`src/rtl/stopwatch_seg_scan.sv`:
```
// stopwatch_seg_scan
//   Drives a common-anode 4-digit 7-segment display in SS.mm format from the
//   stopwatch BCD digits. One digit slot lasts SCAN_DIV clocks. The first clock
//   of every slot is dark so that the anodes do not ghost. Digits are
//   snapshotted once per frame, so a frame never shows a mix of old and new
//   time. A leading seconds-tens zero is blanked. The whole display blinks
//   while time_out is high.
//
// Ports
//   clk_1khz     in   1  scan clock
//   rst          in   1  asynchronous active-high reset
//   time_sec_h   in   3  seconds tens digit (0-5)
//   time_sec_l   in   4  seconds units digit (BCD)
//   time_msec_h  in   4  tenths digit (BCD)
//   time_msec_l  in   4  hundredths digit (BCD)
//   time_out     in   1  timeout flag, high = blink display
//   seg          out  7  segments, active-low, bit0 = a .. bit6 = g
//   dp           out  1  decimal point, active-low
//   an           out  4  digit enables, active-low, an[0] = hundredths
module stopwatch_seg_scan #(
   parameter int unsigned SCAN_DIV   = 4,
   parameter int unsigned BLINK_HALF = 250
) (
   input  logic       clk_1khz,
   input  logic       rst,
   input  logic [2:0] time_sec_h,
   input  logic [3:0] time_sec_l,
   input  logic [3:0] time_msec_h,
   input  logic [3:0] time_msec_l,
   input  logic       time_out,
   output logic [6:0] seg,
   output logic       dp,
   output logic [3:0] an
);

   localparam int unsigned DIV_W   = $clog2(SCAN_DIV);
   localparam int unsigned BLINK_W = (BLINK_HALF > 1) ? $clog2(BLINK_HALF) : 1;

   localparam logic [DIV_W-1:0]   DIV_LAST   = DIV_W'(SCAN_DIV - 1);
   localparam logic [BLINK_W-1:0] BLINK_LAST = BLINK_W'(BLINK_HALF - 1);

   typedef enum logic {
      BLINK_ON  = 1'b0,
      BLINK_OFF = 1'b1
   } blink_e;

   // Segment pattern, active-low, ordered g..a. Non-BCD codes show a dash.
   function automatic logic [6:0] seg_decode(input logic [3:0] d);
      logic [6:0] s;
      case (d)
         4'd0:    s = 7'b1000000;
         4'd1:    s = 7'b1111001;
         4'd2:    s = 7'b0100100;
         4'd3:    s = 7'b0110000;
         4'd4:    s = 7'b0011001;
         4'd5:    s = 7'b0010010;
         4'd6:    s = 7'b0000010;
         4'd7:    s = 7'b1111000;
         4'd8:    s = 7'b0000000;
         4'd9:    s = 7'b0010000;
         default: s = 7'b0111111;
      endcase
      return s;
   endfunction

   // Scan position
   logic [DIV_W-1:0]   div_q, div_d;
   logic [1:0]         idx_q, idx_d;

   // Per-frame digit snapshot: [0] hundredths .. [3] seconds tens
   logic [3:0][3:0]    shadow_q, shadow_d;

   // Blink state
   blink_e             blink_q, blink_d;
   logic [BLINK_W-1:0] blink_cnt_q, blink_cnt_d;

   // Registered pin drivers
   logic [6:0]         seg_q, seg_d;
   logic               dp_q, dp_d;
   logic [3:0]         an_q, an_d;

   logic               slot_end;
   logic [3:0]         digit;

   assign slot_end = (div_q == DIV_LAST);
   assign digit    = shadow_q[idx_q];

   // Scan divider, digit index and frame snapshot
   always_comb begin
      div_d    = div_q;
      idx_d    = idx_q;
      shadow_d = shadow_q;
      if (slot_end) begin
         div_d = '0;
         idx_d = idx_q + 2'd1;
         // Latch only at the frame boundary so a frame never tears
         if (idx_q == 2'd3) begin
            shadow_d[0] = time_msec_l;
            shadow_d[1] = time_msec_h;
            shadow_d[2] = time_sec_l;
            shadow_d[3] = {1'b0, time_sec_h};
         end
      end else begin
         div_d = div_q + DIV_W'(1);
      end
   end

   // Blink FSM: held in ON with a cleared counter while time_out is low,
   // so the first dark phase starts a full half-period after time_out rises
   always_comb begin
      blink_d     = blink_q;
      blink_cnt_d = blink_cnt_q;
      if (!time_out) begin
         blink_d     = BLINK_ON;
         blink_cnt_d = '0;
      end else if (blink_cnt_q == BLINK_LAST) begin
         blink_d     = (blink_q == BLINK_ON) ? BLINK_OFF : BLINK_ON;
         blink_cnt_d = '0;
      end else begin
         blink_cnt_d = blink_cnt_q + BLINK_W'(1);
      end
   end

   // Output drive, from the current scan/blink state; registered below.
   // Priority: blink dark, dead cycle, leading-zero blank, normal digit.
   always_comb begin
      an_d  = '1;
      seg_d = '1;
      dp_d  = 1'b1;
      if (blink_q == BLINK_OFF) begin
         an_d  = '1;
      end else if (div_q == '0) begin
         an_d  = '1;
      end else if ((idx_q == 2'd3) && (digit == 4'd0)) begin
         an_d  = '1;
      end else begin
         an_d  = ~(4'b0001 << idx_q);
         seg_d = seg_decode(digit);
         dp_d  = (idx_q != 2'd2);
      end
   end

   always_ff @(posedge clk_1khz or posedge rst) begin
      if (rst) begin
         div_q       <= '0;
         idx_q       <= '0;
         shadow_q    <= '0;
         blink_q     <= BLINK_ON;
         blink_cnt_q <= '0;
         seg_q       <= '1;
         dp_q        <= 1'b1;
         an_q        <= '1;
      end else begin
         div_q       <= div_d;
         idx_q       <= idx_d;
         shadow_q    <= shadow_d;
         blink_q     <= blink_d;
         blink_cnt_q <= blink_cnt_d;
         seg_q       <= seg_d;
         dp_q        <= dp_d;
         an_q        <= an_d;
      end
   end

   assign seg = seg_q;
   assign dp  = dp_q;
   assign an  = an_q;

endmodule

```
`config.mk`:
```
export PLATFORM = asap7
export DESIGN_NAME = stopwatch_seg_scan
export DESIGN_NICKNAME = d
export VERILOG_FILES = /design/src/rtl/stopwatch_seg_scan.sv
export SDC_FILE = /design/constraint.sdc
export NUM_CORES = 1
export LEC_CHECK = 0
export BUFFER_PORTS_ARGS = -buffer_cell BUFx4_ASAP7_75t_R
export CORE_MARGIN = 1.2
export CORE_UTILIZATION = 52
export CORNER = BC
export CTS_BUF_LIST = BUFx4_ASAP7_75t_R BUFx8_ASAP7_75t_R BUFx16f_ASAP7_75t_R
export CTS_CLUSTER_DIAMETER = 40
export DETAILED_ROUTE_END_ITERATION = 8
export GPL_TIMING_DRIVEN = 1
export PLACE_DENSITY_LB_ADDON = 0.3
export SLEW_MARGIN = 20
export SYNTH_ARGS = -nofsm -noshare
export SYNTH_HDL_FRONTEND = slang
export SYNTH_SLANG_ARGS = --single-unit
```
`constraint.sdc`:
```
# times in ps, capacitances in fF
create_clock -name clk_1khz -period 190 [get_ports clk_1khz]
set_clock_uncertainty 5 [all_clocks]
set_input_delay 47.5 -clock clk_1khz [delete_from_list [all_inputs] [get_ports clk_1khz]]
set_output_delay 47.5 -clock clk_1khz [all_outputs]
set_load 5 [all_outputs]
```
* Word level (Yosys, flattened, before mapping) *
Memories as Yosys holds them, arrays and structs flattened.
Index checks and enable logic that the tools add are counted.

word-level totals
  flip-flop bits (word level) = 40
  ROM bits = 112
  input port bits = 18
  output and inout bits = 12
  word-level logic and storage cells = 44
  memories = 1

memory list
  name             depth  bits a word  read ports  clocked after Yosys merged registers in  wr ports  line  RTL
  (no name shown)  16     7            1           0                                        0         50    case (d)

cells by class
  add/subtract/negate cells = 3
  $lt $le $gt $ge = 1
  eq/ne operators = 5
  shift operators = 1
  multiplexer cells = 17
  bitwise operators = 1
  reductions and logical operators = 4

operator list
  operator             number
  $mux 7               3
  $mux 4               4
  $mux 8               2
  $add 8x1->8 const B  1
  $bmux 4 s2           1
  $eq 8x8->1 const B   1
  $mux 1               6
  $add 2x1->2 const B  2
  $eq 2x2->1 const B   2
  $logic_not 4->1      1
  $not 4->4            1
  $shl 1x2->4 const A  1
  $lt 2x3->1 const B   1
  $logic_not 2->1      1
  $mux 2               1
  $ne 2x1->1 const B   1
  $ne 2x2->1 const B   1
  $reduce_and 2->1     1
  $logic_and 1x1->1    1

* Depth between registers and ports, before layout *
  depth after elaboration = 7
  gate-level depth with buffers = 6
  gate-level depth less buffers = 5

* Worst setup path after synthesis *
OpenSTA, ideal clock, no wires.

  path kind = register -> register
  from = register idx_q[0]
  to = register shadow_q[13] in the netlist's numbering
  setup time = 14.7 ps
  arrival = 170.7 ps
  data required time = 170.3 ps
  setup slack = -0.4 ps
  stages on the path, launching flop included = 7
  buffers on the path = 2
  clock period less this slack = 190.4 ps
  path through = DFFASRHQNx1 BUFx3 OR3x1 OR2x2 BUFx2 NAND2x1 OA21x2

between the ends
  longest elaborated chain between the ends = 2

RTL lines
  item                        line  RTL
  from (decl)                 68    logic [1:0] idx_q, idx_d;
  from (signal assigned)      155   idx_q <= idx_d;
  $eq 2x2->1                  97    if (idx_q == 2'd3) begin
  $reduce_and 2->1 (no line)  n/a
  to (signal assigned)        156   shadow_q <= shadow_d;
  to (decl)                   71    logic [3:0][3:0] shadow_q, shadow_d;

No other way between the ends.
A chain may end at the register's enable or synchronous reset.

* Worst setup path in the final report *
  from = register idx_q[1]
  to = register seg_q[1] (netlist: seg[1])

between the ends
  longest elaborated chain between the ends = 7
  elaborated cells on any way between the ends = 9
  classes of those cells = eq/ne (1); mux (5); reduce/logical (2); memory (1)

RTL lines
  item                                                                  line  RTL
  parallel branches: the longest is 4 deep, another holds $mem_v2 16x7  n/a
  $mux 7 (*)                                                            134   end else if ((idx_q == 2'd3) && (digit == 4'd0)) begin
  $mux 7 (*)                                                            132   end else if (div_q == '0) begin
  $mux 7 (*)                                                            130   if (blink_q == BLINK_OFF) begin
  via seg_d[1]                                                          78    logic [6:0] seg_q, seg_d;
  to (signal assigned)                                                  159   seg_q <= seg_d;
  to (decl)                                                             78

Mark *: on every way through the listed nets, which the timed path passes. The select of a mux whose other input is x is not followed.

==> summary.md <==
| Metric | Value |
|---|---|
| CP max stage cell | `DFFASRHQNx1_ASAP7_75t_R` |
| Actual transition at the worst max-transition pin | `between 100 and 150 ps` |
| Number of warnings issued by yosys | `1` |
| Critical path start-end classification | `reg2reg` |
| RSZ-0062 raised after global routing | `yes` |
| CP Max Fanout | `13` |
| Clock share of power | `approximately 36%` |
| Overall routed net length | `462 um` |
| Die H | `roughly 9.9 um` |
| Violated checks | `setup timing` |
| Share of the yosys chip area belonging to registers | `49.9%` |
| Post-synth cell types | `31` |
| Hold Vio Cnt, Final | `0` |
| Fraction of final layout cells with drive strength greater than 1 | `41.1%` |
| Via density per instance | `roughly 5.8` |
| Area share of the largest cell type after synthesis | `49.9%` |
| Number of buffers created by CTS | `5` |
| Net switching power of the design | `roughly 0.15 mW` |
| Worst hold slack across all endpoints | `about 15 ps` |
| Highest metal layer with signal wires | `M5` |
| Cell type with the highest aggregate area in the netlist | `DFFASRHQNx1_ASAP7_75t_R` |
| CP Buf/Inv Count | `1` |
| Total via count in the routed design | `1970` |
| Cell count after synthesis | `192` |
| TritonCTS Sinks | `39` |
| Count of unresolved DRC violations after routing | `0` |
| Count of TritonRoute iterations in the first routing pass | `2` |
| Worst rel slew slack | `between 60% and 70%` |
| Highest clock rate | `slightly above 5000 MHz` |
| Final GP Congestion | `0.511` |
| Total power density per cell area | `roughly 13000 nW/um^2` |
| Placed wire-length estimate | `around 370 um` |
| LEAKAGE | `between 20 and 25 nW` |
| Wirelength per Cell | `~1.4 um` |
| Arrival time of data at the critical path endpoint | `~220 ps` |
| Crit path launch type | `register` |
| Min Tclk post-route | `between 150 and 200 ps` |
| M4 Wirelength | `47 um` |
| Routed wire length on M3 | `231 um` |
| Row cnt | `27` |
| Overall routing resource usage | `around 6%` |
| Nets | `~300` |
| Share of power burned in registers | `between 40% and 50%` |
| Largest net degree at the start of global routing | `26` |
| Ant. Diodes | `0` |
| Clock input transition at the sequential cells of the worst setup and hold paths | `18 ps` |
| CP max stage delay | `about 47 ps` |
| Number of design-rule violations left by the first detailed-router iteration | `44` |
| Clk buf depth | `2` |
| Total internal power | `between 0.3 and 0.4 mW` |
| Overall overflow remaining after global route | `0` |
| Crit end category | `register` |
| Top library cells by usage in the layout, fill and taps aside | `DFFASRHQNx1_ASAP7_75t_R, TIEHIx1_ASAP7_75t_R, BUFx4_ASAP7_75t_R` |
| Antenna viol nets, final | `0` |
| Required time of the critical path | `~210 ps` |
| Final setup fails | `5` |
| VDD IR max | `~3200 uV` |
| Setup WS pre-CTS | `-6.15 ps` |
| Wire length on M2 | `roughly 170 um` |
| Top Family by Delay on Critical Path | `compound AO/OA/AOI/OAI gates` |
| Count of final max-slew check failures | `0` |
| Switching part of the total | `between 20 and 30%` |
| Insertion delay of the later-clocked pin in the worst-skew pair | `42 ps` |
| Period Utilization, post-route | `104%` |
| H-tree depth | `2` |
| Total I/O pin count | `30` |
| Hold Buf Count CTS | `0` |
| Via count of the first global-routing pass | `1839` |
| Relative contribution of combinational cells to total power | `roughly 16%` |
| CTS tree | `built` |
| Starting Density | `approximately 55%` |
| Netlist area before placement | `approximately 30 sq um` |
| Number of maximum-capacitance constraint violations | `0` |
| Width of the die | `just under 10 um` |
| Buffers added on ports | `29` |
| CP Cell Sequence | `BUFx6f, NAND2x1, OA211x2, OR4x2, OAI21x1, AO221x1` |
| Mean post-synth cell area | `0.154 sq um` |
| Core area | `around 54 sq um` |
| Fillcell total | `roughly 270` |
| Clock Tree Root | `BUFx4_ASAP7_75t_R` |
| Die ar. | `roughly 100 sq um` |
| Minimum setup slack in the final design | `-6.89 ps` |
| Core utilization of the finished layout | `approximately 71%` |
| Most area-consuming cells after synthesis | `DFFASRHQNx1_ASAP7_75t_R, NAND2x1_ASAP7_75t_R, OA21x2_ASAP7_75t_R` |
| Yosys reg bits | `39` |
| Synth-to-layout area growth | `29.5%` |
| First-pass GRT wire length | `784 um` |
| Result of the run | `complete, but fails checks` |
| Hold Crit Class | `in2reg` |
==> cell usage after synthesis <==
master / n
OR2x2_ASAP7_75t_R: 5
OA211x2_ASAP7_75t_R: 4
AND3x1_ASAP7_75t_R: 7
AO211x2_ASAP7_75t_R: 4
NAND2x1_ASAP7_75t_R: 25
NOR2x1_ASAP7_75t_R: 5
BUFx2_ASAP7_75t_R: 5
XNOR2x2_ASAP7_75t_R: 3
INVx3_ASAP7_75t_R: 1
DFFASRHQNx1_ASAP7_75t_R: 39
INVx2_ASAP7_75t_R: 1
AO221x1_ASAP7_75t_R: 1
OR5x1_ASAP7_75t_R: 2
AND3x2_ASAP7_75t_R: 1
AND4x1_ASAP7_75t_R: 1
OR4x1_ASAP7_75t_R: 5
AND2x2_ASAP7_75t_R: 10
BUFx3_ASAP7_75t_R: 1
OAI22x1_ASAP7_75t_R: 1
OR3x1_ASAP7_75t_R: 10
AO21x1_ASAP7_75t_R: 7
XOR2x2_ASAP7_75t_R: 3
OA21x2_ASAP7_75t_R: 16
AO221x2_ASAP7_75t_R: 1
INVx1_ASAP7_75t_R: 21
OAI21x1_ASAP7_75t_R: 4
BUFx12f_ASAP7_75t_R: 2
AOI211x1_ASAP7_75t_R: 3
OR3x4_ASAP7_75t_R: 1
AO21x2_ASAP7_75t_R: 2
TIEHIx1_ASAP7_75t_R: 1
==> cell type report <==
| type | instances | area (sq um) | area share, % |
|---|---|---|---|
| Multi-Input combinational cell | 121 | 12.8 | 33.3 |
| Inverter | 23 | 1.06 | 2.77 |
| Clock inverter | 2 | 0.146 | 0.380 |
| Timing Repair Buffer | 57 | 5.70 | 14.9 |
| Sequential cell | 39 | 14.8 | 38.5 |
| Tie cell | 39 | 1.71 | 4.45 |
| Tap cell | 54 | 1.57 | 4.10 |
| Clock buffer | 6 | 0.612 | 1.60 |
==> worst paths after layout <==
kind	from	slack, ps	depth (start not counted)	endpoint
max	idx_q[1]	-7	6	seg[1]
min	time_out	15	2	blink_cnt_q[1]
max reg2reg	idx_q[1]	-7	6	seg[1]
min reg2reg	div_q[0]	42	1	div_q[0]
max in group asynchronous	rst	95	3	shadow_q[5]
min in group asynchronous	rst	37	2	an[0]
==> per-layer routing <==
| metal | track usage, % | up-vias |
|---|---|---|
| M1 | - | 788 |
| M2 | 13.2 | 1055 |
| M3 | 12.0 | 113 |
| M4 | 2.59 | 14 |
| M5 | 2.14 | 0 |
| M6 | 0 | 0 |
| M7 | 0 | - |
==> logic make-up (layout without fill, tap and decap cells) <==
logic type / count (synthesis) / count (layout) / share of synthesized area, %
simple gates: 72 / 72 / 22.0
compound gates: 43 / 43 / 17.9
flops: 39 / 39 / 49.9
other cells: 1 / 39 / 0.148
buf+inv: 31 / 88 / 6.84
xor+xnor: 6 / 6 / 3.25
==> stage by stage <==
step,TNS (ps),total power [mW],cell area (sq um),cells
2_1_floorplan,0,0.312,31.3,230
3_3_place_gp,0,0.334,37.0,326
3_5_place_dp,-9.05,0.335,37.0,326
4_1_cts,-9.10,0.516,38.1,338
5_1_grt,-39.4,0.528,38.4,341
6_report,-16.1,0.514,38.4,341
==> state kept, by name (all words and copies together) (netlist names) <==
signal	flops
shadow_q	15
blink_cnt_q	8
seg	7
an	4
div_q	2
idx_q	2
blink_q	1
==> power groups by stage <==
stage               Clock, mW  Combinational, mW  Sequential [mW]
floorplan                   0             0.0573            0.255
global placement            0             0.0795            0.254
detailed placement          0             0.0804            0.254
CTS                     0.187             0.0811            0.248
global route            0.194             0.0856            0.249
finish                  0.185             0.0813            0.248
==> timing repair <==
action                     CTS  global route
setup buffers                4             3
setup endpoints to repair    3            12
resized for setup            0             2
pin swaps                    1             1
Power figures use the tool's default switching activity.
